[src/rtl/ff_conv_pkg.sv]
// Shared constants for the flip-flop conversion counters: default width
// and the direction encoding used on the up input.
package ff_conv_pkg;

    localparam int   WIDTH_DEFAULT = 4;
    localparam logic DIR_UP        = 1'b1;
    localparam logic DIR_DOWN      = 1'b0;

endpackage

[src/rtl/tff_from_dff.sv]
// T flip-flop built from a D flip-flop: D = t ^ q, synchronous active-high
// reset clears the stored bit.
module tff_from_dff (
    input  logic t,
    input  logic clk,
    input  logic reset,
    output logic q
);

    always_ff @(posedge clk) begin
        if (reset) begin
            q <= 1'b0;
        end else begin
            q <= t ^ q;
        end
    end

endmodule

[src/rtl/t_using_d_counter.sv]
// Up/down counter with parallel load whose state lives entirely in T flip-flops.
// Define T_USING_D_COUNTER_SAT_EN to saturate at the terminal count instead of wrapping.
module t_using_d_counter
    import ff_conv_pkg::*;
#(
    parameter int WIDTH = WIDTH_DEFAULT
) (
    input  logic             clk,
    input  logic             reset,
    input  logic             en,
    input  logic             up,
    input  logic             load,
    input  logic [WIDTH-1:0] load_val,
    output logic [WIDTH-1:0] q,
    output logic             tc,
    output logic             wrap
);

    logic [WIDTH-1:0] t;
    logic             wrap_next;

    assign tc = (up == DIR_UP) ? (&q) : ~(|q);

    // Each T bit toggles when every lower bit is at its terminal value for the
    // current direction; a running carry gives the prefix AND without slicing.
    always_comb begin
        logic carry;
        t         = '0;
        wrap_next = 1'b0;
        carry     = 1'b1;
        if (load) begin
            t = load_val ^ q;
        end else if (en) begin
`ifdef T_USING_D_COUNTER_SAT_EN
            if (!tc) begin
                for (int i = 0; i < WIDTH; i++) begin
                    t[i]  = carry;
                    carry = carry & ((up == DIR_UP) ? q[i] : ~q[i]);
                end
            end
`else
            for (int i = 0; i < WIDTH; i++) begin
                t[i]  = carry;
                carry = carry & ((up == DIR_UP) ? q[i] : ~q[i]);
            end
            // Stepping while at the terminal count is exactly a boundary crossing.
            wrap_next = tc;
`endif
        end
    end

    for (genvar i = 0; i < WIDTH; i++) begin : g_bit
        tff_from_dff u_tff (
            .t     (t[i]),
            .clk   (clk),
            .reset (reset),
            .q     (q[i])
        );
    end

    always_ff @(posedge clk) begin
        if (reset) begin
            wrap <= 1'b0;
        end else begin
            wrap <= wrap_next;
        end
    end

endmodule
[config.mk]
export PLATFORM = asap7
export DESIGN_NAME = t_using_d_counter
export DESIGN_NICKNAME = d
export VERILOG_FILES = /design/src/rtl/ff_conv_pkg.sv /design/src/rtl/tff_from_dff.sv /design/src/rtl/t_using_d_counter.sv
export SDC_FILE = /design/constraint.sdc
export NUM_CORES = 1
export LEC_CHECK = 0
export ABC_AREA = 1
export BUFFER_PORTS_ARGS = -buffer_cell BUFx2_ASAP7_75t_R
export CAP_MARGIN = 25
export CELL_PAD_IN_SITES_DETAIL_PLACEMENT = 1
export CELL_PAD_IN_SITES_GLOBAL_PLACEMENT = 1
export CORE_MARGIN = 2.5
export CORE_UTILIZATION = 41
export CORNER = BC
export CTS_BUF_LIST = BUFx8_ASAP7_75t_R BUFx16f_ASAP7_75t_R
export CTS_CLUSTER_DIAMETER = 40
export DETAILED_ROUTE_END_ITERATION = 8
export PLACE_DENSITY_LB_ADDON = 0.1
export SETUP_SLACK_MARGIN = 10.0
export SYNTH_ARGS = -nofsm -noshare
export SYNTH_HDL_FRONTEND = slang
export SYNTH_SLANG_ARGS = --single-unit
[constraint.sdc]
# times in ps, capacitances in fF
create_clock -name clk -period 290 [get_ports clk]
set_clock_uncertainty 20 [all_clocks]
set_input_delay 29 -clock clk [delete_from_list [all_inputs] [get_ports clk]]
set_output_delay 29 -clock clk [all_outputs]
set_load 1 [all_outputs]
[Word level (Yosys, flattened, before mapping)]
Cells that the tools add are included.
Cells by class
  multiplexer cells: 6
  bitwise operators: 12
  reduce and logical (&&, ||, !) cells: 3
Operators with widths (count)
  two-way mux 4 bit: 2
  inverter 1 bit: 5
  two-way mux 1 bit: 4
  AND reduction 4 bit: 1
  OR reduction 4 bit: 1
  bitwise XOR 1 bit: 4
  bitwise XOR 4 bit: 1
  OR reduction 3 bit: 1
  AND 1 bit: 2
Storage, ports and cells
  flip-flop bits (word level): 5
  bits of input ports: 9
  output and inout bits: 6

[Longest topological paths before layout]
Gate-level depths: netlist of run 1.
  depth in word-level cells: 7
  mapped depth: 7
  mapped depth without buffers: 7

[Hierarchy]
From an unflattened synthesis of run 1, not the netlist that was laid out.
Second synthesis, totals
  cell total of the unflattened synthesis: 62
  area, all modules: 7.392 sq um
Modules (own cells, without submodules)
  t_using_d_counter: times used 1, cells each 34, area each 3.835 sq um, seq. area each 0.292 sq um
  tff_from_dff: times used 4, cells each 7, area each 0.889 sq um, seq. area each 0.292 sq um

[Least setup slack after synthesis of run 1]
OpenSTA, ideal clock, no wires.
  path type: reg-to-reg
  start point: register g_bit[0].u_tff.q
  end point: register g_bit[1].u_tff.q
  library setup time: 15.4 ps
  arrival: 119.6 ps
  slack: 135.0 ps
  stages on the path, launching flop included: 5
  path buffers: 0
  cell sequence: DFFHQNx1 > NOR2x2 > OA21x2 > OR2x2 > AOI21x1
On the way
  longest elaborated chain between the ends: 5
RTL lines
  start, declared: RTL line tff_from_dff.sv:7  | output logic q
  start signal, assigned: RTL line tff_from_dff.sv:14  | q <= t ^ q;
  inverter 1 bit: RTL line t_using_d_counter.sv:44  | carry = carry & ((up == DIR_UP) ? q[i] : ~q[i]);
  two-way mux 1 bit *: RTL line t_using_d_counter.sv:44
  two-way mux 4 bit *: RTL line t_using_d_counter.sv:33  | end else if (en) begin
  two-way mux 4 bit *: RTL line t_using_d_counter.sv:31  | if (load) begin
  bitwise XOR 1 bit *: RTL line tff_from_dff.sv:14
  end signal, assigned: RTL line tff_from_dff.sv:14
  end, declared: RTL line tff_from_dff.sv:7
Mark *: on every way between the ends. The rest lies on a longest branch, timed or not.
A chain may end at the register's enable or synchronous reset.

[Worst setup path after layout of run 1]
  start point: register g_bit[1].u_tff.q
  end point: output port tc
On the way
  longest elaborated chain between the ends: 3
RTL lines
  OR reduction 4 bit: RTL line t_using_d_counter.sv:22  | assign tc = (up == DIR_UP) ? (&q) : ~(|q);
  inverter 1 bit: RTL line t_using_d_counter.sv:22
  two-way mux 1 bit *: RTL line t_using_d_counter.sv:22
  end, declared: RTL line t_using_d_counter.sv:15  | output logic tc,
Marked as above.

==> impl_metrics.tcl, run 1 <==
set metrics [dict create \
    drt_wl_total_um 132 \
    detail_route.iter0.violations 2 \
    numPlacedInstances 94 \
    fp.dieH_um 9.07 \
    max_freq_mhz 4770 \
    timing.rr.end "g_bit[3].u_tff.q$_SDFF_PP0_" \
    min_to "g_bit[2].u_tff.q$_SDFF_PP0_" \
    total_leakage_power_nw 5.39 \
    overflow 0 \
    instances_no_fill 99 \
    first_pass_iters 2 \
    initial_utilization_pct 45.0 \
    netlist_instances 59 \
    m3_length_um 53 \
    critical_path_peak_fanout 6 \
    h_tree_level_count 1 \
    timing_hold_violations_final 0 \
    synth_sequential_area_ratio_pct 21.5 \
    holdBufCountCts 1 \
    holdCritStartpoint "reset" \
    hpwlAfterDp_um 120 \
    io_buffer_count 14 \
    kind_of_start_point_of_the_critical_path "flip-flop" \
    area_delta_synth_final_pct 26.6 \
    postRouteAntennaNets 0 \
    post_synth_num_cell_types 20 \
    grt_pass1_vias 464 \
    async_flop_share_pct 0 \
    path_cells "NAND2x2, NOR2x1, NAND2x1, OAI21x1, BUFx2" \
    syn-mean-instance-area_um2 0.115 \
    clk_pin_slew_ps 7 \
    fin_worst_hold_slack_ps 1.17 \
    placedInstanceArea_um2 7.96 \
    num-nets-final 81 \
    wire_length_of_the_first_global_routing_pass_um 210 \
    ys.warnings.count 1 \
    critical_path.top_delay_family "flip-flops" \
    ctsRootBufferMaster "BUFx8_ASAP7_75t_R" \
    hold_path_class "in2reg" \
    ff_to_ff_setup_slack_ps 126 \
    syn_nets 68 \
    post_cts_resized 0 \
    synth.ff_latch_count 5 \
    dominantRegCellSynth "DFFHQNx1_ASAP7_75t_R" \
    m2_length_um 47 \
    critPathSlowestCell "DFFHQNx1_ASAP7_75t_R" \
    worst_slew_margin_rel_pct 77.7 \
    post-layout-total-power_mw 0.118 \
    wl_per_cell_um 1.33 \
    post_route_cells_drive_above_1_share_pct 57.7 \
    row_count 14 \
    worst-endpoint-required_ps 241 \
    ys_top_cells_by_count "AOI21x1_ASAP7_75t_R (8), NAND2x1_ASAP7_75t_R (7), DFFHQNx1_ASAP7_75t_R (5)" \
    die_footprint_um2 82.3 \
    cts_made_buffers 3 \
    whs_path_depth 3 \
    clk-insertion-delay-late_ps 31 \
    worst_ir_drop_vdd_mv 2.87 \
    diodes_inserted 0 \
    max_cap_violations 0 \
    vias_per_cell 4.48 \
    worstSetupPathType "reg2out" \
    layout.cell_area.non_filler_um2 8.60 \
    route.vias.total 444 \
    post-synth-top-area-cell "DFFHQNx1_ASAP7_75t_R" \
    worstPathArrival_ps 161 \
    mappedNetlistArea_um2 6.79 \
    tritoncts "done" \
    timing_worst_slew_pin_value_ps 71.4 \
    outcome "complete, no violations" \
    drc 0 \
    final-setup-viol-count 0 \
    placeableCoreArea_um2 15.1 \
    critical_path_buf_inv_count 1 \
    cts_setup_buffers 0 \
    worst_r2r_path_depth 6 \
    global_route.usage.total_pct 2.21 \
    m4_wirelength_um 19 \
    grt_setup_unrepaired "false" \
    critical_path.reg2reg.startpoint "g_bit[1].u_tff.q$_SDFF_PP0_" \
    cp.depth 5 \
    synth_area_leaders "DFFHQNx1_ASAP7_75t_R (21%), AOI21x1_ASAP7_75t_R (14%), NAND2x1_ASAP7_75t_R (9.0%), NOR2x2_ASAP7_75t_R (6.4%), AND2x2_ASAP7_75t_R (5.2%)" \
    die_width_um 9.07 \
    count_of_pins_on_the_block_boundary 15 \
    finalWorstPathRequiredPeriod_ps 210 \
    power.density_cell_area_nw_per_um2 13800 \
    filler_cell_count 123 \
    max_buffers_root_to_sink 2 \
    setup_tns_ps 0 \
    clock_sink_count 5 \
    grt_max_degree 8 \
    drv_slew 0 \
    synthMostInstantiatedCell "AOI21x1_ASAP7_75t_R" \
    yosys.area.top_type_share_pct 21.5 \
    slowest_delay_ps 62 \
    gp_congestion 0.489 \
    end_kind "primary output" \
    fin_crit_sh_pct 72.3 \
]
-- cell families (layout without fill, tap and decap cells) --
group                     count (synthesis)  count (layout)  share of synthesized area [%]
buffers and inverters                    17              29                           18.7
xor gates and xnor gates                  1               1                           2.36
and+or+nand+nor                          23              23                           35.8
DFF                                       5               5                           21.5
AOI/OAI and AO/OA                        13              13                           21.7
-- layer usage --
metal / share of wire [%] / GRT usage, % / vias up
M7: 0 / 0 / -
M6: 0 / 0 / 0
M5: 9.1 / 1.96 / 0
M4: 14 / 1.89 / 9
M3: 40 / 3.58 / 22
M2: 36 / 3.71 / 216
M1: - / - / 197
-- layout by cell type (no fill, tap or decap) --
cell	Yosys	layout
AND2x2_ASAP7_75t_R	4	4
AND2x4_ASAP7_75t_R	2	2
AND3x2_ASAP7_75t_R	1	1
AOI21x1_ASAP7_75t_R	8	8
BUFx2_ASAP7_75t_R	4	15
BUFx8_ASAP7_75t_R	0	3
DFFHQNx1_ASAP7_75t_R	5	5
INVx1_ASAP7_75t_R	4	5
INVx2_ASAP7_75t_R	2	2
INVx3_ASAP7_75t_R	3	3
INVx4_ASAP7_75t_R	1	1
NAND2x1_ASAP7_75t_R	7	7
NAND2x2_ASAP7_75t_R	2	2
NOR2x1_ASAP7_75t_R	3	3
NOR2x2_ASAP7_75t_R	3	3
OA21x2_ASAP7_75t_R	3	3
OAI21x1_ASAP7_75t_R	2	2
OR2x2_ASAP7_75t_R	1	1
XNOR2x2_ASAP7_75t_R	1	1
-- power by group --
| group | internal [mW] | total (mW) | switching (mW) |
|---|---|---|---|
| sequential | 0.0284 | 0.0331 | 0.00474 |
| combinational | 0.0134 | 0.0257 | 0.0123 |
| clock | 0.0472 | 0.0595 | 0.0123 |
-- final cells by class --
cell class / instances / area (um2) / share of cell area (%)
clock buffer: 3 / 0.525 / 6.10
clock inverter: 1 / 0.0437 / 0.508
inverter: 10 / 0.598 / 6.95
multi-input combinational: 37 / 4.07 / 47.3
sequential: 5 / 1.46 / 16.9
tap: 28 / 0.816 / 9.49
timing repair buffer: 15 / 1.09 / 12.7
-- stage by stage --
step,util [%],setup WS (ps)
final,56.9,80.4
after global routing,56.9,75.7
after CTS,56.9,78.8
after detailed placement,52.7,113
after global placement,52.7,115
after floorplan,-,135
-- flip-flops by register name, summed over array words and instances (netlist names) --
name / count
wrap: 1
g_bit.u_tff.q: 4
-- worst reg2reg max path: cells and delay by family (launching register included) --
family	cells	stage delay [ps]
AND/OR/NAND/NOR	3	44
buffers and inverters	1	8
flip-flops	1	62
AO/OA/AOI/OAI	2	20
-- worst max path at each step --
stage                                            from                     endpoint  slack, ps
after floorplan           g_bit[0].u_tff.q$_SDFF_PP0_  g_bit[1].u_tff.q$_SDFF_PP0_        135
after global routing      g_bit[1].u_tff.q$_SDFF_PP0_                           tc         76
after global placement    g_bit[1].u_tff.q$_SDFF_PP0_                           tc        115
after CTS                 g_bit[1].u_tff.q$_SDFF_PP0_                           tc         79
after detailed placement  g_bit[1].u_tff.q$_SDFF_PP0_                           tc        113
final                     g_bit[1].u_tff.q$_SDFF_PP0_                           tc         80
(Power assumes the default switching activity.)
==> inputs of run 2 (changes only) <==
CORE_UTILIZATION = 38   (was 41)
clock period = 200 ps   (was 290 ps; I/O delays follow)
==> impl_metrics.tcl, run 2 (synthesis gave the netlist of run 1 again) <==
set metrics [dict create \
    outcome "complete, no violations" \
    worstSetupPathType "reg2out" \
    grt_setup_unrepaired "false" \
    hold_path_class "in2reg" \
    area_delta_synth_final_pct 46.6 \
    route.vias.total 521 \
    hpwlAfterDp_um 119 \
    h_tree_level_count 1 \
    ctsRootBufferMaster "BUFx8_ASAP7_75t_R" \
    ff_to_ff_setup_slack_ps 21 \
    largest_register_ffs 4 \
    num-nets-final 96 \
    row_count 14 \
    clock_sink_count 5 \
    worst_r2r_path_depth 9 \
    end_kind "primary output" \
    finalWorstPathRequiredPeriod_ps 184 \
    largest-register "g_bit.u_tff.q" \
    max_buffers_root_to_sink 2 \
    fp.dieH_um 9.23 \
    cts_made_buffers 3 \
    numPlacedInstances 94 \
    instances_no_fill 114 \
    multi_input_area_um2 4.07 \
    wl_per_cell_um 1.44 \
    tritoncts "done" \
    timing.rr.end "g_bit[3].u_tff.q$_SDFF_PP0_" \
    worstPathArrival_ps 144 \
    reg_top3 "g_bit.u_tff.q x4, wrap x1" \
    placeableCoreArea_um2 15.7 \
    drt_wl_total_um 164 \
    drc 0 \
    total_leakage_power_nw 6.84 \
    grt_pass1_vias 571 \
    io_buffer_count 14 \
    max_cap_violations 0 \
    most_common_library_cell_in_the_layout_ignoring_fill_and_taps "BUFx2_ASAP7_75t_R" \
    wire_length_of_the_first_global_routing_pass_um 271 \
    first_pass_iters 2 \
    diodes_inserted 0 \
    filler_cell_count 134 \
    detail_route.iter0.violations 1 \
    kind_of_start_point_of_the_critical_path "flip-flop" \
    worst-endpoint-required_ps 160 \
    initial_utilization_pct 43.2 \
    vias_per_cell 4.57 \
    die_footprint_um2 85.2 \
    timing_worst_slew_pin_value_ps 43.5 \
    timing_hold_violations_final 0 \
    critical_path_peak_fanout 3 \
    final-setup-viol-count 0 \
    drv_slew 0 \
    worst_slew_margin_rel_pct 86.4 \
    gp_congestion 0.494 \
    postRouteAntennaNets 0 \
    count_of_pins_on_the_block_boundary 15 \
    worst_ir_drop_vdd_mv 4.05 \
    crit_end "tc" \
    global_route.usage.total_pct 2.57 \
    power.density_cell_area_nw_per_um2 18500 \
    sequential_cell_area_um2 1.50 \
    max_freq_mhz 5430 \
    clk_pin_slew_ps 7 \
    grt_max_degree 8 \
    critical_path.reg2reg.startpoint "g_bit[2].u_tff.q$_SDFF_PP0_" \
    setup_tns_ps 0 \
    post_route_cells_drive_above_1_share_pct 68.6 \
    most_frequent_cells_in_the_layout "BUFx2_ASAP7_75t_R (23), AOI21x1_ASAP7_75t_R (8), NAND2x1_ASAP7_75t_R (7)" \
    die_width_um 9.23 \
    clk-insertion-delay-late_ps 31 \
    overflow 0 \
    fin_crit_sh_pct 92.0 \
    critical_path.startpoint "g_bit[0].u_tff.q$_SDFF_PP0_" \
]
[run 2: layout make-up]
cell class              instances  share of cell area (%)
multi-input cells              37                    40.8
clock inverters                 1                   0.439
repair buffers                 30                    24.2
well taps                      28                    8.20
clock buffers                   3                    5.27
flip-flops and latches          5                    15.1
inverters                      10                    6.00
[run 2: worst min-delay path by stage]
stage | from | to | depth (start not counted) | slack [ps]
finish | reset | g_bit[1].u_tff.q$_SDFF_PP0_ | 4 | 6
global route | load_val[3] | g_bit[3].u_tff.q$_SDFF_PP0_ | 5 | 8
CTS | reset | g_bit[1].u_tff.q$_SDFF_PP0_ | 4 | 4
detailed placement | reset | g_bit[2].u_tff.q$_SDFF_PP0_ | 2 | 13
global placement | reset | g_bit[2].u_tff.q$_SDFF_PP0_ | 2 | 13
floorplan | reset | g_bit[1].u_tff.q$_SDFF_PP0_ | 1 | -5
[run 2: worst max-delay path, stage by stage (launching register included)]
cell and delay (ps):
DFFHQNx2_ASAP7_75t_R 47, NAND2x1_ASAP7_75t_R 16, NOR2x1_ASAP7_75t_R 10, NAND2x1_ASAP7_75t_R 11, OAI21x1_ASAP7_75t_R 12, BUFx2_ASAP7_75t_R 16
[run 2: through the flow]
step                power [mW]  utilization, %  setup slack [ps]  cell area, um2  hold slack, ps
global placement        0.0859            50.6              33.7            7.96            12.8
finish                   0.184            63.4              15.9            9.96            6.16
detailed placement      0.0861            50.6              32.8            7.96            12.7
CTS                      0.184            63.4              16.6            9.96            4.18
floorplan               0.0805               -              45.0            6.79           -5.27
global route             0.190            63.4              11.8            9.96            7.59
[run 2: per-layer routing]
metal	GRT usage (%)	vias to the layer above	wire [um]
M1	-	227	-
M2	5.09	268	70
M3	4.70	19	72
M4	0.798	7	13
M5	2.04	0	8
M6	0	0	0
M7	0	-	0
[run 2: repair_timing]
action | 4_1_cts | 5_1_grt
setup buffers | 7 | 0
endpoints found under the hold margin | 5 | 0
resized for setup | 3 | 0
setup endpoints to repair | 1 | 0
hold buffers | 9 | 0
[run 2: power by group]
part / internal, mW / leakage (nW) / switching [mW]
registers: 0.0417 / 0.928 / 0.00401
logic: 0.0276 / 5.44 / 0.0236
clock network: 0.0685 / 0.473 / 0.0189
==> inputs of run 3 (changes only) <==
ABC_AREA = default   (was 1)
CORE_AREA = 2.5 2.5 6.6 6.8   (was default)
CORE_MARGIN = default   (was 2.5)
CORE_UTILIZATION = default   (was 38)
DIE_AREA = 0 0 9.1 9.3   (was default)
PLACE_DENSITY_LB_ADDON = 0.08   (was 0.1)
==> impl_metrics.tcl, run 3 <==
set metrics [dict create \
    count_of_pins_on_the_block_boundary 15 \
    kind_of_start_point_of_the_critical_path "flip-flop" \
    worst_r2r_path_depth 5 \
    postRouteAntennaNets 0 \
    final-setup-viol-count 0 \
    timing_hold_violations_final 0 \
    netlist_instances 48 \
    setup_slack_ps 13.0 \
    hold_path_class "in2reg" \
    fin_crit_sh_pct 93.5 \
    end_kind "primary output" \
    synthMostInstantiatedCell "INVx1_ASAP7_75t_R" \
    critical_path.startpoint "g_bit[1].u_tff.q$_SDFF_PP0_" \
    largest_register_ffs 4 \
    sequential_cell_area_um2 1.50 \
    path_cells "BUFx3, AND5x1, AO21x2, BUFx2" \
    filler_cell_count 117 \
    io_buffer_count 14 \
    row_count 15 \
    clk_pin_slew_ps 7 \
    clk-insertion-delay-late_ps 31 \
    grt_pass1_vias 537 \
    drc 0 \
    num-nets-final 83 \
    outcome "complete, no violations" \
    reg_top3 "g_bit.u_tff.q x4, wrap x1" \
    syn-mean-instance-area_um2 0.115 \
    vias_per_cell 4.94 \
    synth_sequential_area_ratio_pct 26.4 \
    ff_to_ff_setup_slack_ps 23 \
    wire_length_of_the_first_global_routing_pass_um 267 \
    h_tree_level_count 1 \
    gp_congestion 0.469 \
    yosys.area.top_type_share_pct 26.4 \
    wl_per_cell_um 1.58 \
    critical_path.top_delay_family "flip-flops" \
    global_route.usage.total_pct 2.65 \
    cp.depth 4 \
    slowest_delay_ps 42 \
    timing_worst_slew_pin_value_ps 35.0 \
    hpwlAfterDp_um 119 \
    tritoncts "done" \
    area_delta_synth_final_pct 56.7 \
    overflow 0 \
    critical_path_buf_inv_count 2 \
    critical_path_peak_fanout 2 \
    first_pass_iters 2 \
    post_route_cells_drive_above_1_share_pct 65.8 \
    multi_input_area_um2 3.32 \
    syn_nets 57 \
    setup_tns_ps 0 \
    worst_ir_drop_vdd_mv 3.93 \
    holdCritStartpoint "en" \
    die_width_um 9.10 \
    synth.ff_latch_count 5 \
    most_frequent_cells_in_the_layout "BUFx2_ASAP7_75t_R (17), BUFx3_ASAP7_75t_R (8), INVx1_ASAP7_75t_R (7)" \
    drt_wl_total_um 163 \
    cts_made_buffers 3 \
    max_cap_violations 0 \
    post-synth-top-area-cell "DFFHQNx1_ASAP7_75t_R" \
    placeableCoreArea_um2 16.4 \
    drv_slew 0 \
    post_synth_num_cell_types 23 \
    ys.warnings.count 1 \
    fp.dieH_um 9.30 \
    worstSetupPathType "reg2out" \
    async_flop_share_pct 0 \
    largest-register "g_bit.u_tff.q" \
    diodes_inserted 0 \
    most_common_library_cell_in_the_layout_ignoring_fill_and_taps "BUFx2_ASAP7_75t_R" \
    max_buffers_root_to_sink 2 \
    pre_cts_slack_ps 27.7 \
    dominantRegCellSynth "DFFHQNx1_ASAP7_75t_R" \
    grt_max_degree 8 \
    layout.cell_area.non_filler_um2 8.66 \
    critical_path.reg2reg.startpoint "g_bit[0].u_tff.q$_SDFF_PP0_" \
    placedInstanceArea_um2 7.13 \
    initial_utilization_pct 33.7 \
    route.vias.total 509 \
    worstPathArrival_ps 147 \
    grt_setup_unrepaired "false" \
    mappedNetlistArea_um2 5.53 \
    worst_slew_margin_rel_pct 89.1 \
    postLayoutCoreUtil_pct 52.8 \
    total_leakage_power_nw 5.67 \
    finalWorstPathRequiredPeriod_ps 187 \
    power.density_cell_area_nw_per_um2 20700 \
    clock_sink_count 5 \
    die_footprint_um2 84.6 \
    ctsRootBufferMaster "BUFx8_ASAP7_75t_R" \
    max_freq_mhz 5350 \
    detail_route.iter0.violations 17 \
    synth_area_leaders "DFFHQNx1_ASAP7_75t_R (26%), AND2x2_ASAP7_75t_R (6.3%), OR3x1_ASAP7_75t_R (6.3%), XNOR2x2_ASAP7_75t_R (5.8%), AND4x1_ASAP7_75t_R (5.5%)" \
    worst-endpoint-required_ps 160 \
    ys_top_cells_by_count "INVx1_ASAP7_75t_R (6), DFFHQNx1_ASAP7_75t_R (5), AND2x2_ASAP7_75t_R (4), BUFx2_ASAP7_75t_R (4), OR3x1_ASAP7_75t_R (4)" \
    whs_path_depth 3 \
    critPathSlowestCell "DFFHQNx2_ASAP7_75t_R" \
]
run 3: cell type report:
type | count | share of cell area (%)
inverter | 9 | 5.22
multi-input combinational | 30 | 38.4
timing repair buffer | 25 | 22.4
clock inverter | 1 | 0.505
tap | 30 | 10.1
clock buffer | 3 | 6.06
sequential | 5 | 17.3
run 3: layer usage:
layer	vias up	wire length [um]	GRT usage, %
M7	-	0	0
M6	0	0	0
M5	0	5	1.10
M4	11	18	2.08
M3	20	73	4.86
M2	264	65	5.02
M1	214	-	-
run 3: what timing repair did:
action / CTS / global route
hold endpoints to repair: 3 / 0
hold buffers: 3 / 0
gates cloned: 0 / 0
resized for setup: 3 / 0
endpoints found under the setup margin: 1 / 1
pin swaps: 0 / 2
setup buffers: 6 / 2
run 3: path summary, 6_finish.rpt:
path | end
setup / recovery | tc
hold / removal | wrap$_SDFF_PP0_
setup reg to reg | g_bit[1].u_tff.q$_SDFF_PP0_
hold reg to reg | g_bit[2].u_tff.q$_SDFF_PP0_
run 3: worst reg2reg max path, stage delays in order, from the launching register on:
cell	delay, ps
DFFHQNx2_ASAP7_75t_R	48
BUFx3_ASAP7_75t_R	20
XOR2x2_ASAP7_75t_R	23
AND2x2_ASAP7_75t_R	15
XNOR2x2_ASAP7_75t_R	24
OA211x2_ASAP7_75t_R	21
run 3: cells by family (layout without fill, tap and decap cells):
group | count (synthesis) | count (layout) | share of synthesized area [%]
buffers and inverters | 13 | 38 | 13.5
XOR/XNOR | 3 | 3 | 8.71
AO/OA/AOI/OAI | 7 | 7 | 15.3
AND/OR/NAND/NOR | 20 | 20 | 36.1
flip-flops | 5 | 5 | 26.4
run 3: where the power goes:
part	total [mW]	switching [mW]	leakage, nW	internal (mW)
clock	0.0882	0.0197	0.473	0.0686
combinational	0.0455	0.0185	4.27	0.0269
sequential	0.0458	0.00319	0.925	0.0426
total	0.179	0.0414	5.67	0.138
run 3: stage by stage:
| step | power (mW) | instances | hold WS, ps |
|---|---|---|---|
| 2_1_floorplan | 0.0733 | 48 | 0.827 |
| 3_5_place_dp | 0.0828 | 88 | 23.4 |
| 5_1_grt | 0.184 | 103 | 3.23 |
| 6_report | 0.179 | 103 | 2.68 |
| 3_3_place_gp | 0.0832 | 88 | 23.6 |
| 4_1_cts | 0.179 | 101 | 2.20 |
